## config.mk

```make
export PLATFORM = ihp-sg13g2
export DESIGN_NAME = stack_sequencer_flat
export DESIGN_NICKNAME = d
export VERILOG_FILES = /design/src/rtl/stack_sequencer_if.sv /design/src/rtl/stack_sequencer.sv /design/src/flat_wrapper.sv
export SDC_FILE = /design/constraint.sdc
export NUM_CORES = 1
export LEC_CHECK = 0
export BUFFER_PORTS_ARGS = -buffer_cell sg13g2_buf_2
export CORE_ASPECT_RATIO = 1.2
export CORE_MARGIN = 20
export CORE_UTILIZATION = 40
export DETAILED_ROUTE_END_ITERATION = 10
export REMOVE_ABC_BUFFERS = 1
export SLEW_MARGIN = 30
export SYNTH_ARGS = -nofsm -noshare
export SYNTH_HDL_FRONTEND = slang
export SYNTH_SLANG_ARGS = --single-unit
```

## constraint.sdc

```tcl
create_clock -name clk -period 1.5 [get_ports clk]
set_input_delay 0.15 -clock clk [delete_from_list [all_inputs] [get_ports clk]]
set_output_delay 0.15 -clock clk [all_outputs]
set_load 0.005 [all_outputs]
```

## src/rtl/stack_sequencer_if.sv

```systemverilog
// Command/response and operand-stack signals between decode, stack_sequencer and the stack.
// master is the sequencer's view; slave is the surrounding decode logic plus the stack.
interface stack_sequencer_if #(
    parameter int WIDTH = 8
);
    logic             cmd_valid;
    logic             cmd_ready;
    logic [3:0]       cmd_op;
    logic [WIDTH-1:0] cmd_imm;
    logic [1:0]       st_op;
    logic [WIDTH-1:0] st_data;
    logic [WIDTH-1:0] st_tos;
    logic [1:0]       st_status;
    logic [1:0]       st_error;
    logic             rsp_valid;
    logic [1:0]       rsp_trap;

    modport master (
        input  cmd_valid, cmd_op, cmd_imm, st_tos, st_status, st_error,
        output cmd_ready, st_op, st_data, rsp_valid, rsp_trap
    );

    modport slave (
        output cmd_valid, cmd_op, cmd_imm, st_tos, st_status, st_error,
        input  cmd_ready, st_op, st_data, rsp_valid, rsp_trap
    );
endinterface

```

## src/rtl/stack_sequencer.sv

```systemverilog
// Runs one WASM-style stack instruction at a time against a registered stack.
// A shadow depth counter lets illegal instructions trap before the stack is touched.
module stack_sequencer #(
    parameter int WIDTH = 8,
    parameter int DEPTH = 1
) (
    input  logic               clk,
    input  logic               reset,
    stack_sequencer_if.master  bus,
    output logic [DEPTH+1:0]   depth,
    output logic               desync
);
    localparam logic [1:0] OP_NONE    = 2'd0;
    localparam logic [1:0] OP_PUSH    = 2'd1;
    localparam logic [1:0] OP_POP     = 2'd2;
    localparam logic [1:0] OP_REPLACE = 2'd3;
    localparam logic [1:0] STATUS_EMPTY = 2'd1;
    localparam logic [1:0] ERROR_NONE   = 2'd0;

    localparam logic [3:0] OPC_NOP   = 4'd0;
    localparam logic [3:0] OPC_CONST = 4'd1;
    localparam logic [3:0] OPC_DROP  = 4'd2;
    localparam logic [3:0] OPC_DUP   = 4'd3;
    localparam logic [3:0] OPC_ADD   = 4'd4;
    localparam logic [3:0] OPC_SUB   = 4'd5;
    localparam logic [3:0] OPC_AND   = 4'd6;
    localparam logic [3:0] OPC_OR    = 4'd7;
    localparam logic [3:0] OPC_XOR   = 4'd8;
    localparam logic [3:0] OPC_EQZ   = 4'd9;

    localparam logic [DEPTH+1:0] MAX_STACK = {1'b0, {(DEPTH+1){1'b1}}};
    localparam logic [DEPTH+1:0] DEPTH_ONE = {{(DEPTH+1){1'b0}}, 1'b1};

    typedef enum logic [1:0] {IDLE, EXEC, FETCH2, RESP} state_t;

    state_t           state;
    state_t           state_next;
    logic [3:0]       op_q;
    logic [WIDTH-1:0] imm_q;
    logic [WIDTH-1:0] b_q;
    logic [1:0]       trap_q;
    logic             op_issued;
    logic [1:0]       trap_code;
    logic             is_binary;
    logic [WIDTH-1:0] alu;

    assign is_binary = (op_q >= OPC_ADD) && (op_q <= OPC_XOR);

    always_comb begin
        trap_code = 2'd0;
        if (op_q > OPC_EQZ)
            trap_code = 2'd3;
        else if (((op_q == OPC_DROP || op_q == OPC_DUP || op_q == OPC_EQZ) && depth == '0) ||
                 (is_binary && depth <= DEPTH_ONE))
            trap_code = 2'd1;
        else if ((op_q == OPC_CONST || op_q == OPC_DUP) && depth == MAX_STACK)
            trap_code = 2'd2;
    end

    // In FETCH2 the stack top is the deeper operand a; b was captured during the POP.
    always_comb begin
        alu = '0;
        case (op_q)
            OPC_ADD: alu = bus.st_tos + b_q;
            OPC_SUB: alu = bus.st_tos - b_q;
            OPC_AND: alu = bus.st_tos & b_q;
            OPC_OR:  alu = bus.st_tos | b_q;
            OPC_XOR: alu = bus.st_tos ^ b_q;
            default: alu = '0;
        endcase
    end

    always_ff @(posedge clk) begin
        if (reset) begin
            state     <= IDLE;
            op_q      <= '0;
            imm_q     <= '0;
            b_q       <= '0;
            trap_q    <= 2'd0;
            op_issued <= 1'b0;
            depth     <= '0;
            desync    <= 1'b0;
        end else begin
            state <= state_next;
            case (state)
                IDLE: begin
                    if (bus.cmd_valid) begin
                        op_q  <= bus.cmd_op;
                        imm_q <= bus.cmd_imm;
                    end
                end
                EXEC: begin
                    trap_q    <= trap_code;
                    b_q       <= bus.st_tos;
                    op_issued <= (trap_code == 2'd0) && (op_q != OPC_NOP);
                    if (trap_code == 2'd0) begin
                        if (op_q == OPC_CONST || op_q == OPC_DUP)
                            depth <= depth + DEPTH_ONE;
                        else if (op_q == OPC_DROP || is_binary)
                            depth <= depth - DEPTH_ONE;
                    end
                end
                RESP: begin
                    if ((op_issued && bus.st_error != ERROR_NONE) ||
                        ((bus.st_status == STATUS_EMPTY) != (depth == '0)))
                        desync <= 1'b1;
                end
                default: ;
            endcase
        end
    end

    always_comb begin
        state_next = state;
        case (state)
            IDLE:    if (bus.cmd_valid) state_next = EXEC;
            EXEC:    state_next = (trap_code == 2'd0 && is_binary) ? FETCH2 : RESP;
            FETCH2:  state_next = RESP;
            RESP:    state_next = IDLE;
            default: state_next = IDLE;
        endcase
    end

    always_comb begin
        bus.cmd_ready = (state == IDLE);
        bus.rsp_valid = (state == RESP);
        bus.rsp_trap  = trap_q;
        bus.st_op     = OP_NONE;
        bus.st_data   = '0;
        if (state == EXEC && trap_code == 2'd0) begin
            case (op_q)
                OPC_CONST: begin
                    bus.st_op   = OP_PUSH;
                    bus.st_data = imm_q;
                end
                OPC_DUP: begin
                    bus.st_op   = OP_PUSH;
                    bus.st_data = bus.st_tos;
                end
                OPC_EQZ: begin
                    bus.st_op   = OP_REPLACE;
                    bus.st_data = {{(WIDTH-1){1'b0}}, (bus.st_tos == '0)};
                end
                OPC_DROP, OPC_ADD, OPC_SUB, OPC_AND, OPC_OR, OPC_XOR:
                    bus.st_op = OP_POP;
                default: ;
            endcase
        end else if (state == FETCH2) begin
            bus.st_op   = OP_REPLACE;
            bus.st_data = alu;
        end
    end
endmodule

```

## src/flat_wrapper.sv

```systemverilog
// flat-port wrapper written by rule: the top's interface ports become plain ports
module stack_sequencer_flat 
#(
    parameter int WIDTH = 8,
    parameter int DEPTH = 1
)
  (clk, reset, depth, desync, bus_cmd_valid, bus_cmd_op, bus_cmd_imm, bus_st_tos, bus_st_status, bus_st_error, bus_cmd_ready, bus_st_op, bus_st_data, bus_rsp_valid, bus_rsp_trap);
  stack_sequencer_if #(.WIDTH(WIDTH)) bus_i ();
  input  logic clk;
  input  logic reset;
  output logic [DEPTH+1:0] depth;
  output logic desync;
  input wire logic [$bits(bus_i.cmd_valid)-1:0] bus_cmd_valid;
  input wire logic [$bits(bus_i.cmd_op)-1:0] bus_cmd_op;
  input wire logic [$bits(bus_i.cmd_imm)-1:0] bus_cmd_imm;
  input wire logic [$bits(bus_i.st_tos)-1:0] bus_st_tos;
  input wire logic [$bits(bus_i.st_status)-1:0] bus_st_status;
  input wire logic [$bits(bus_i.st_error)-1:0] bus_st_error;
  output wire logic [$bits(bus_i.cmd_ready)-1:0] bus_cmd_ready;
  output wire logic [$bits(bus_i.st_op)-1:0] bus_st_op;
  output wire logic [$bits(bus_i.st_data)-1:0] bus_st_data;
  output wire logic [$bits(bus_i.rsp_valid)-1:0] bus_rsp_valid;
  output wire logic [$bits(bus_i.rsp_trap)-1:0] bus_rsp_trap;
  assign bus_i.cmd_valid = bus_cmd_valid;
  assign bus_i.cmd_op = bus_cmd_op;
  assign bus_i.cmd_imm = bus_cmd_imm;
  assign bus_i.st_tos = bus_st_tos;
  assign bus_i.st_status = bus_st_status;
  assign bus_i.st_error = bus_st_error;
  assign bus_cmd_ready = bus_i.cmd_ready;
  assign bus_st_op = bus_i.st_op;
  assign bus_st_data = bus_i.st_data;
  assign bus_rsp_valid = bus_i.rsp_valid;
  assign bus_rsp_trap = bus_i.rsp_trap;
  stack_sequencer #(.WIDTH(WIDTH), .DEPTH(DEPTH)) u_core (.clk(clk), .reset(reset), .bus(bus_i), .depth(depth), .desync(desync));
endmodule
```

==> results of run 1 <==
==> cell usage after synthesis, types with 7 or more instances <==
master    number
nand2b_1       8
xnor2_1       18
nor2b_1        8
a221oi_1       9
nand2_1       65
xor2_1         7
and2_1         7
a21oi_1       46
nand3_1       12
buf_2          8
nor2_1        24
buf_1         21
inv_1         18
dfrbpq_1      29
o21ai_1       40
nand4_1        7
a22oi_1       10
mux2_1         8
==> how the worst min path moves through the flow <==
stage	start	end	slack (ns)
3_3_place_gp	u_core.desync$_SDFFE_PP0P_	u_core.desync$_SDFFE_PP0P_	0.28
4_1_cts	bus_cmd_imm[5]	u_core.imm_q[5]$_SDFFE_PP0P_	0.09
6_report	bus_cmd_imm[5]	u_core.imm_q[5]$_SDFFE_PP0P_	0.1
2_1_floorplan	reset	u_core.b_q[0]$_SDFFE_PP0P_	0.20
3_5_place_dp	u_core.desync$_SDFFE_PP0P_	u_core.desync$_SDFFE_PP0P_	0.27
5_1_grt	bus_cmd_imm[1]	u_core.imm_q[1]$_SDFFE_PP0P_	0.09
==> tightest hold or removal path, delay by kind of cell <==
kind / cells / cell delay [ns]
compound gates: 1 / 0.05
buf+inv: 1 / 0.06
simple gates: 1 / 0.03
==> cell families (layout without fill, tap and decap cells) <==
group	after synthesis	after routing
multiplexers	8	8
AO/OA/AOI/OAI	114	114
buffers and inverters	50	204
XOR/XNOR	25	25
other	1	29
AND/OR/NAND/NOR	166	166
flip-flops	29	29
==> registers in the layout, indices dropped and copies added (netlist names) <==
name and count:
u_core.bus.rsp_trap 2, u_core.state 2, u_core.imm_q 8, u_core.desync 1, u_core.b_q 8, u_core.op_q 4, u_core.depth 3, u_core.op_issued 1
==> layer usage <==
layer	routed length, microns	part of all wire	vias up	track usage
Metal3	4814	0.37	156	0.1045
Metal1	-	-	1710	-
Metal4	996	0.076	0	0.001638
Metal2	7216	0.55	1461	0.2223
Metal5	0	0	-	0
==> repair_timing <==
action                                  CTS  global route
setup buffers                            18            20
endpoints found under the setup margin   10            12
resized for setup                        36            23
pin swaps                                32            18
==> cell type report <==
class                           instances  share of cell area
Clock buffer                            9             0.01953
Multi-Input combinational cell        313              0.4813
Tie cell                               29             0.03147
Inverter                               18             0.01492
Sequential cell                        29              0.2143
Timing Repair Buffer                  174              0.2360
Clock inverter                          3            0.002442
==> power breakdown <==
part	internal (mW)	switching [mW]
clock network	0.225	0.207
registers	1.13	0.0387
logic	0.387	0.448
==> placed cells by master, fill, tap and decap left out, drive strengths merged, types with 8 or more instances in the layout <==
master / n
nor2: 26
dfrbpq: 29
nor2b: 10
mux2: 8
nor3: 9
nand3: 12
tiehi: 29
nand2b: 10
o21ai: 40
inv: 21
a21oi: 48
xnor2: 18
a221oi: 9
nand2: 65
a22oi: 10
buf: 183
==> stage by stage <==
step	setup slack, ns	total power [mW]	util
floorplan	-0.3115	1.594	-
global placement	-0.1672	1.876	0.5072
detailed placement	-0.2003	1.894	0.5072
CTS	-0.3489	2.393	0.5435
global route	-0.5416	2.560	0.5662
finish	-0.3826	2.439	0.5662
==> flow_summary.ini, run 1 <==
[clock_network]
cts_root_buffer = buf_4
numCtsBuffers = 9
clock_tree.buffer_depth = 2
cts-htree-levels = 3
path_clk_slew_ns = 0.04
ctsHoldBuffers = 0
clock_sink_count = 29
clk-insertion-delay-late_ns = 0.22
cts_tree = done

[logic_synthesis]
top_area_cells_in_the_synthesized_netlist = dfrbpq_1 (29%), nand2_1 (9.6%), a21oi_1 (8.5%), o21ai_1 (7.4%), xnor2_1 (5.3%)
complex_gate_fraction_of_the_synthesized_area = 0.2319
postSynthRegisterBits = 29
post_synth_and_or_nand_nor_area_fraction = 0.2974
yosys-mux-area-fraction = 0.02956
yosysTopAreaCell = dfrbpq_1
synth_top_cell_area_share = 0.2893
ys_types = 37
synth_comb_area_leader = simple AND/OR/NAND/NOR gates
number_of_cells_produced_by_synthesis = 393
yosys.area_share.xor_xnor = 0.07389
ys.warnings.count = 1
syn_area_per_cell_sq_um = 12.50
synth_sequential_area_ratio = 0.2893
ys_dominant_reg_cell = dfrbpq_1
synth_area_sq_mm = 0.004912

[floorplan]
start_util = 0.4158
chipWidth_microns = 141.2
io-pin-count = 45
std_cell_core_area_sq_mm = 0.01181
fp.dieH_microns = 161.4
die_area_sq_mm = 0.02278
core.rowCount = 31
n_taps = 0

[timing]
timing_worst_slew_pin_value_ns = 0.2975
totalNegativeSetupSlack_ns = -2.465
setup_viol = 11
max_clock_freq_mhz = 531.2
hold-worst-slack_ns = 0.09958
period_minus_slack_ns = 1.883
finClkSkew_ns = 0.007583
maxSlewHeadroom = 0.8813
final-max-slew-violation-count = 0
finalHoldViolations = 0
setup_slack_ns = -0.3826
rsz0062_at_grt = yes
fin_crit_sh = 1.255
pins_over_their_fanout_limit = 0

[setup_path]
worstSetupEndpointType = output pin
crit_fanout = 5
cp_cell_sequence = buf_8 > nand2b_2 > buf_2 > o21ai_1 > a21oi_2 > nor3_2 > a22oi_1 > a221oi_1 > buf_2 > buf_1 > nand4_1 > nand3_1 > buf_2
cp_num_buf_inv = 5
cp_top_family = compound AO/OA/AOI/OAI gates
cpMaxStageDelayCell = dfrbpq_2
timing.critical_path.from = u_core.op_q[2]$_SDFFE_PP0P_
r2r_start = u_core.op_q[2]$_SDFFE_PP0P_
worst_r2r_endpoint = u_core.bus.rsp_trap[1]$_SDFFE_PP0P_
crit_path_end = bus_st_data[7]
worst_setup_path_start_kind = flip-flop
critical_path_start_end_classification = flip-flop to output pin
crit_cells = 13
worst-r2r-setup-slack_ns = -0.14
worst_ep_arrival_time_ns = 1.73
cp_common_cell = buf_2
critical-path-max-stage-delay_ns = 0.21
worst-endpoint-required_ns = 1.35
worst-r2r-cell-count = 17

[layout]
finish.cell_count_without_fillers = 575
layout_cell_share_with_drive_strength_beyond_1 = 0.2139
flow.area_growth_from_synthesis_pct = 36.17
num-nets-final = 601
n_antenna_cell = 0
final_cell_area_sq_mm = 0.006688
regArea_sq_mm = 0.001433
layout.filler_cells = 678
multi_input_area_sq_mm = 0.003219

[placement]
placement.io_buffers = 44
gp_routability_congestion = 0.4868
placed_cell_area_sq_mm = 0.005991
place_hpwl_microns = 9834
placed_cells = 531

[route]
detail_route.iter0.violations = 253
drt.antenna.violating_nets = 0
drt_pre_antenna_iters = 4
remaining_drc_errors = 0
detail_route.wl_per_cell_microns = 22.66
via_total_after_detailed_routing = 3327
routed_via_density = 5.786
drt_wl_total_microns = 13030

[grt]
first_global_vias = 3179
grt_remaining_overflow = 0
maximum_number_of_pins_on_one_net_before_global_route_repair = 9
gr-usage-all-layers = 0.07844
grt_antenna_before_repair = 0
grt_first_pass_wirelength_microns = 20190

[min_path]
hold_crit_depth = 3
hp-class = primary input to flip-flop

[pwr]
pwr_density_cell_mw_per_mm2 = 364.6
ir_drop_mv = 4.139
p_leak_nw = 355.1

[outcome]
run_status = finished with violations
violations = setup timing

[job]
cap_viol_max_count = 0
Power figures use the tool's default switching activity.
==> run 2: changes to the inputs <==
--- a/config.mk
+++ b/config.mk
@@ -8,8 +8,9 @@
 export BUFFER_PORTS_ARGS = -buffer_cell sg13g2_buf_2
 export CORE_ASPECT_RATIO = 1.2
 export CORE_MARGIN = 20
-export CORE_UTILIZATION = 40
+export CORE_UTILIZATION = 53
 export DETAILED_ROUTE_END_ITERATION = 10
+export PLACE_DENSITY = 0.78
 export REMOVE_ABC_BUFFERS = 1
 export SLEW_MARGIN = 30
 export SYNTH_ARGS = -nofsm -noshare
==> flow_summary.ini, run 2 (synthesis gave the netlist of run 1 again) <==
[floorplan]
fp.dieH_microns = 145.5
core.rowCount = 27
start_util = 0.5509
n_taps = 0
chipWidth_microns = 127.9
std_cell_core_area_sq_mm = 0.008916
io-pin-count = 45
die_area_sq_mm = 0.01860

[pwr]
internal_power_mw = 1.692
pwr_density_cell_mw_per_mm2 = 374.7
p_leak_nw = 192.9
seq_power_share = 0.500
clock_power_share = 0.181
total_switching_power_uw = 651.0
netSwitchingFraction = 0.2778
ir_drop_mv = 6.880
pwr-share-comb = 0.319

[route]
remaining_drc_errors = 0
drt_pre_antenna_iters = 4
detail_route.iter0.violations = 204
drt_wl_total_microns = 11800
metal4_routed_wl_microns = 785
detail_route.wl_per_cell_microns = 21.77
drt.antenna.violating_nets = 0
via_total_after_detailed_routing = 3221
drt-metal2-wl_microns = 6407
wl_metal3_microns = 4598
routed_via_density = 5.943

[clock_network]
cts_tree = done
cts_root_buffer = buf_4
clock_tree.buffer_depth = 2
numCtsBuffers = 9
cts-htree-levels = 3
path_clk_slew_ns = 0.04
clk-insertion-delay-late_ns = 0.22
clock_sink_count = 29

[timing]
setup_viol = 10
rsz0062_at_grt = yes
maxSlewHeadroom = 0.9120
max_clock_freq_mhz = 542.2
pins_over_their_fanout_limit = 0
totalNegativeSetupSlack_ns = -2.220
finClkSkew_ns = 0.005424
hold-worst-slack_ns = 0.1042
final-max-slew-violation-count = 0
period_minus_slack_ns = 1.844
timing_worst_slew_pin_value_ns = 0.2206
setup_slack_ns = -0.3442
finalHoldViolations = 0
fin_crit_sh = 1.229

[setup_path]
worst-r2r-cell-count = 10
critical-path-max-stage-delay_ns = 0.21
worst_setup_path_start_kind = flip-flop
r2r_start = u_core.op_q[1]$_SDFFE_PP0P_
cp_cell_sequence = nor2b_2 > a221oi_1 > o21ai_1 > nand4_1 > buf_2 > and2_1 > buf_2 > xnor2_1 > a221oi_1 > o21ai_1 > buf_2
worstSetupEndpointType = output pin
worst_ep_arrival_time_ns = 1.69
cpMaxStageDelayCell = dfrbpq_2
worst-endpoint-required_ns = 1.35
worst-r2r-setup-slack_ns = 0.03
cp_common_cell = buf_2
crit_fanout = 5
critical_path_start_end_classification = flip-flop to output pin
worst_r2r_endpoint = u_core.depth[1]$_SDFFE_PP0P_

[layout]
num-nets-final = 568
registers_with_the_highest_flip_flop_counts = u_core.b_q x8, u_core.imm_q x8, u_core.op_q x4
layout_cell_share_with_drive_strength_beyond_1 = 0.1808
layout.filler_cells = 488
n_antenna_cell = 0
mostFrequentLayoutCells = buf_1 (78), nand2_1 (65), buf_2 (57)
flow.area_growth_from_synthesis_pct = 27.30
mostFrequentLayoutCell = buf_1

[grt]
grt_remaining_overflow = 0
maximum_number_of_pins_on_one_net_before_global_route_repair = 9
first_global_vias = 3105
gr-usage-all-layers = 0.08789
grt_first_pass_wirelength_microns = 18770
grt_antenna_before_repair = 0

[job]
cap_viol_max_count = 0

[min_path]
hold_crit_depth = 3
hp-class = primary input to flip-flop
whs_endpoint = u_core.imm_q[5]$_SDFFE_PP0P_
hold_start = bus_cmd_imm[5]

[outcome]
run_status = finished with violations
violations = setup timing

[placement]
place_hpwl_microns = 9311
gp_routability_congestion = 0.4981
placement.io_buffers = 44
## run 2: cell types whose count changed in the layout (fill, tap and decap cells not counted), moves of 2 or more
cell     delta
buf_1      -22
nand2_2     -2
buf_8       -2
nand2_1     +2
buf_4       -2
nor2_2      -4
a21oi_1     +3
buf_16      -2
a21oi_2     -3
buf_2       -5
nor2_1      +4
## run 2: routing by layer
layer	share of wire	GRT usage	vias to the layer above
Metal1	-	-	1647
Metal2	0.54	0.2378	1455
Metal3	0.39	0.1234	117
Metal4	0.067	0.002713	2
Metal5	0.00068	0	-
## run 2: cell type report
| type | count | area (sq um) | share of cell area |
|---|---|---|---|
| clock inverters | 3 | 16.33 | 0.002612 |
| repair buffers | 141 | 1207 | 0.1930 |
| tie cells | 29 | 210.5 | 0.03366 |
| flip-flops and latches | 29 | 1432 | 0.2290 |
| multi-input cells | 313 | 3159 | 0.5052 |
| inverters | 18 | 97.98 | 0.01567 |
| clock buffers | 9 | 130.6 | 0.02089 |
## run 2: how the worst max path moves through the flow
stage / from / endpoint / slack [ns] / depth (start not counted)
3_5_place_dp: u_core.b_q[1]$_SDFFE_PP0P_ / bus_st_data[7] / -0.15 / 11
6_report: u_core.op_q[0]$_SDFFE_PP0P_ / bus_st_data[3] / -0.34 / 11
3_3_place_gp: u_core.op_q[3]$_SDFFE_PP0P_ / bus_st_data[4] / -0.1 / 10
5_1_grt: u_core.op_q[0]$_SDFFE_PP0P_ / bus_st_data[7] / -0.48 / 13
4_1_cts: u_core.op_q[0]$_SDFFE_PP0P_ / bus_st_data[7] / -0.32 / 13
2_1_floorplan: u_core.op_q[1]$_SDFFE_PP0P_ / bus_st_data[4] / -0.31 / 8
## run 2: power by group through the flow
| stage | Sequential (mW) | Clock (mW) | Combinational (mW) |
|---|---|---|---|
| after floorplan | 1.19 | 0 | 0.401 |
| after global placement | 1.17 | 0 | 0.681 |
| after detailed placement | 1.18 | 0 | 0.696 |
| after CTS | 1.17 | 0.436 | 0.731 |
| after global routing | 1.18 | 0.469 | 0.816 |
| final | 1.17 | 0.424 | 0.748 |
## run 2: repair_timing
item,in CTS,in global routing
hold buffers,0,0
setup endpoints to repair,11,11
endpoints found under the hold margin,0,0
setup buffers,7,1
gates resized for setup,29,1
pin swaps,18,8
## run 2: stage by stage
stage | std cells | cell area, sq um | total power [mW] | utilization | setup WS (ns)
global route | 542 | 6252 | 2.461 | 0.7013 | -0.4843
finish | 542 | 6252 | 2.343 | 0.7013 | -0.3442
detailed placement | 523 | 5917 | 1.874 | 0.6636 | -0.1496
floorplan | 389 | 4837 | 1.594 | - | -0.3115
CTS | 541 | 6243 | 2.337 | 0.7002 | -0.3192
global placement | 523 | 5917 | 1.856 | 0.6636 | -0.09850
## run 2: critical path: cells and delay by family, from the launching register on
| family | cells | cell delay (ns) |
|---|---|---|
| compound gates | 4 | 0.45 |
| xor+xnor | 1 | 0.09 |
| buf+inv | 3 | 0.31 |
| flops | 1 | 0.21 |
| simple gates | 3 | 0.42 |
==> run 3: changes to the inputs <==
--- a/config.mk
+++ b/config.mk
@@ -5,12 +5,11 @@
 export SDC_FILE = /design/constraint.sdc
 export NUM_CORES = 1
 export LEC_CHECK = 0
-export BUFFER_PORTS_ARGS = -buffer_cell sg13g2_buf_2
 export CORE_ASPECT_RATIO = 1.2
 export CORE_MARGIN = 20
-export CORE_UTILIZATION = 53
+export CORE_UTILIZATION = 35
 export DETAILED_ROUTE_END_ITERATION = 10
-export PLACE_DENSITY = 0.78
+export DONT_BUFFER_PORTS = 1
 export REMOVE_ABC_BUFFERS = 1
 export SLEW_MARGIN = 30
 export SYNTH_ARGS = -nofsm -noshare
==> flow_summary.ini, run 3 (synthesis gave the netlist of run 1 again) <==
[route]
via_total_after_detailed_routing = 3057
drt.antenna.violating_nets = 0
detail_route.wl_per_cell_microns = 24.86
detail_route.iter0.violations = 249
routed_via_density = 6.053
drt_wl_total_microns = 12560
drt_pre_antenna_iters = 4
remaining_drc_errors = 0

[layout]
finish.cell_count_without_fillers = 505
mostFrequentLayoutCells = buf_1 (68), nand2_1 (63), a21oi_1 (43)
num-nets-final = 531
registers_with_the_highest_flip_flop_counts = u_core.b_q x8, u_core.imm_q x8, u_core.op_q x4
n_antenna_cell = 0
layout.filler_cells = 871
layout_cell_share_with_drive_strength_beyond_1 = 0.1505
mostFrequentLayoutCell = buf_1
flow.area_growth_from_synthesis_pct = 23.53

[placement]
place_hpwl_microns = 9360
gp_routability_congestion = 0.5040
placement.io_buffers = 0
placed_cells = 466

[min_path]
hp-class = primary input to flip-flop
hold_crit_depth = 2

[setup_path]
cp_cell_sequence = nor2b_2 > a221oi_1 > a21o_2 > nor3_2 > a22oi_1 > a221oi_1 > buf_2 > xnor2_1 > o21ai_1
worst-r2r-cell-count = 9
worst_setup_path_start_kind = flip-flop
worst-r2r-setup-slack_ns = 0.23
cp_num_buf_inv = 1
worst-endpoint-required_ns = 1.35
crit_cells = 9
cpMaxStageDelayCell = dfrbpq_2
critical_path_start_end_classification = flip-flop to output pin
worstSetupEndpointType = output pin
cp_top_family = compound AO/OA/AOI/OAI gates
cp_common_cell = a221oi_1
critical-path-max-stage-delay_ns = 0.21
worst_ep_arrival_time_ns = 1.60
crit_fanout = 4

[timing]
final-max-slew-violation-count = 0
timing_worst_slew_pin_value_ns = 0.2347
max_clock_freq_mhz = 570.7
finalHoldViolations = 0
setup_slack_ns = -0.2522
fin_crit_sh = 1.168
rsz0062_at_grt = yes
hold-worst-slack_ns = 0.02686
setup_viol = 7
pins_over_their_fanout_limit = 0
period_minus_slack_ns = 1.752
maxSlewHeadroom = 0.9064
finClkSkew_ns = 0.008256

[grt]
first_global_vias = 2984
grt_antenna_before_repair = 0
maximum_number_of_pins_on_one_net_before_global_route_repair = 16
gr-usage-all-layers = 0.06944
use_metal4 = 0.002780
global_route.peak_usage_layer = Metal2
grt_remaining_overflow = 0
grt_first_pass_wirelength_microns = 19430
groute.layer.metal3.usage = 0.09832
global_route.usage.metal2 = 0.1881

[pwr]
total_switching_power_uw = 628.5
ir_drop_mv = 4.725
internal_power_mw = 1.692
pwr_density_cell_mw_per_mm2 = 382.5
netSwitchingFraction = 0.2708
seq_power_share = 0.505
pwr-share-comb = 0.312
clock_power_share = 0.182
p_leak_nw = 479.1

[clock_network]
clock_tree.buffer_depth = 2
numCtsBuffers = 9
cts-htree-levels = 3
path_clk_slew_ns = 0.04
clk-insertion-delay-late_ns = 0.23
cts_root_buffer = buf_4
cts_tree = done
clock_sink_count = 29

[outcome]
violations = setup timing
run_status = finished with violations

[floorplan]
n_taps = 0
die_area_sq_mm = 0.02515
io-pin-count = 45
fp.dieH_microns = 169.8
std_cell_core_area_sq_mm = 0.01341
core.rowCount = 33
chipWidth_microns = 148.1
start_util = 0.3662

[job]
cap_viol_max_count = 0
run 3: cell count changes in the layout (fill, tap and decap cells not counted), moves of 3 or more:
cell           delta
dlygate4sd3_1     +4
nor4_2            +3
buf_2            -36
nor4_1            -3
buf_1            -10
buf_8             +3
run 3: timing repair:
| item | in CTS | in global routing |
|---|---|---|
| resized for setup | 33 | 21 |
| setup buffers | 20 | 10 |
| hold buffers | 4 | 0 |
| pin swaps | 22 | 20 |
| endpoints found under the setup margin | 10 | 10 |
| endpoints found under the hold margin | 8 | 0 |
run 3: per-layer routing:
layer,wire length [microns],part of all wire
Metal5,0,0
Metal4,951,0.076
Metal3,5006,0.40
Metal2,6598,0.53
run 3: worst paths after layout:
| check | start | endpoint |
|---|---|---|
| worst max-delay path | u_core.op_q[0]$_SDFFE_PP0P_ | bus_st_data[6] |
| worst min-delay path | bus_st_tos[2] | u_core.b_q[2]$_SDFFE_PP0P_ |
| worst max register to register | u_core.op_q[1]$_SDFFE_PP0P_ | u_core.depth[1]$_SDFFE_PP0P_ |
| worst min register to register | u_core.desync$_SDFFE_PP0P_ | u_core.desync$_SDFFE_PP0P_ |
run 3: per-stage QoR:
stage,cell area [sq um],power (mW),setup TNS [ns],setup slack [ns],utilization
finish,6067,2.321,-1.248,-0.2522,0.4524
detailed placement,5445,1.816,-0.07713,-0.04092,0.4060
CTS,5910,2.296,-1.226,-0.2365,0.4406
global placement,5445,1.806,-0.03840,-0.03840,0.4060
global route,6067,2.447,-2.209,-0.3933,0.4524
floorplan,4837,1.594,-1.285,-0.3115,-
run 3: power by group through the flow:
| stage | combinational (mW) | clock, mW | sequential [mW] |
|---|---|---|---|
| after floorplan | 0.401 | 0 | 1.19 |
| after global placement | 0.628 | 0 | 1.18 |
| after detailed placement | 0.636 | 0 | 1.18 |
| after CTS | 0.692 | 0.431 | 1.17 |
| after global routing | 0.806 | 0.462 | 1.18 |
| final | 0.725 | 0.423 | 1.17 |
run 3: area by class of cell:
type | instances | area [sq um] | area share
Clock buffer | 9 | 130.6 | 0.02153
Clock inverter | 3 | 16.33 | 0.002691
Inverter | 18 | 97.98 | 0.01615
Multi-Input combinational cell | 313 | 3206 | 0.5284
Sequential cell | 29 | 1433 | 0.2362
Tie cell | 29 | 210.5 | 0.03469
Timing Repair Buffer | 104 | 972.5 | 0.1603
run 3: worst reg2reg max path, delay by kind of cell, from the launching register on:
kind            cells  stage delay (ns)
compound gates      3             0.39
xor+xnor            1             0.10
simple gates        3             0.23
buf+inv             2             0.23
flops               1             0.21
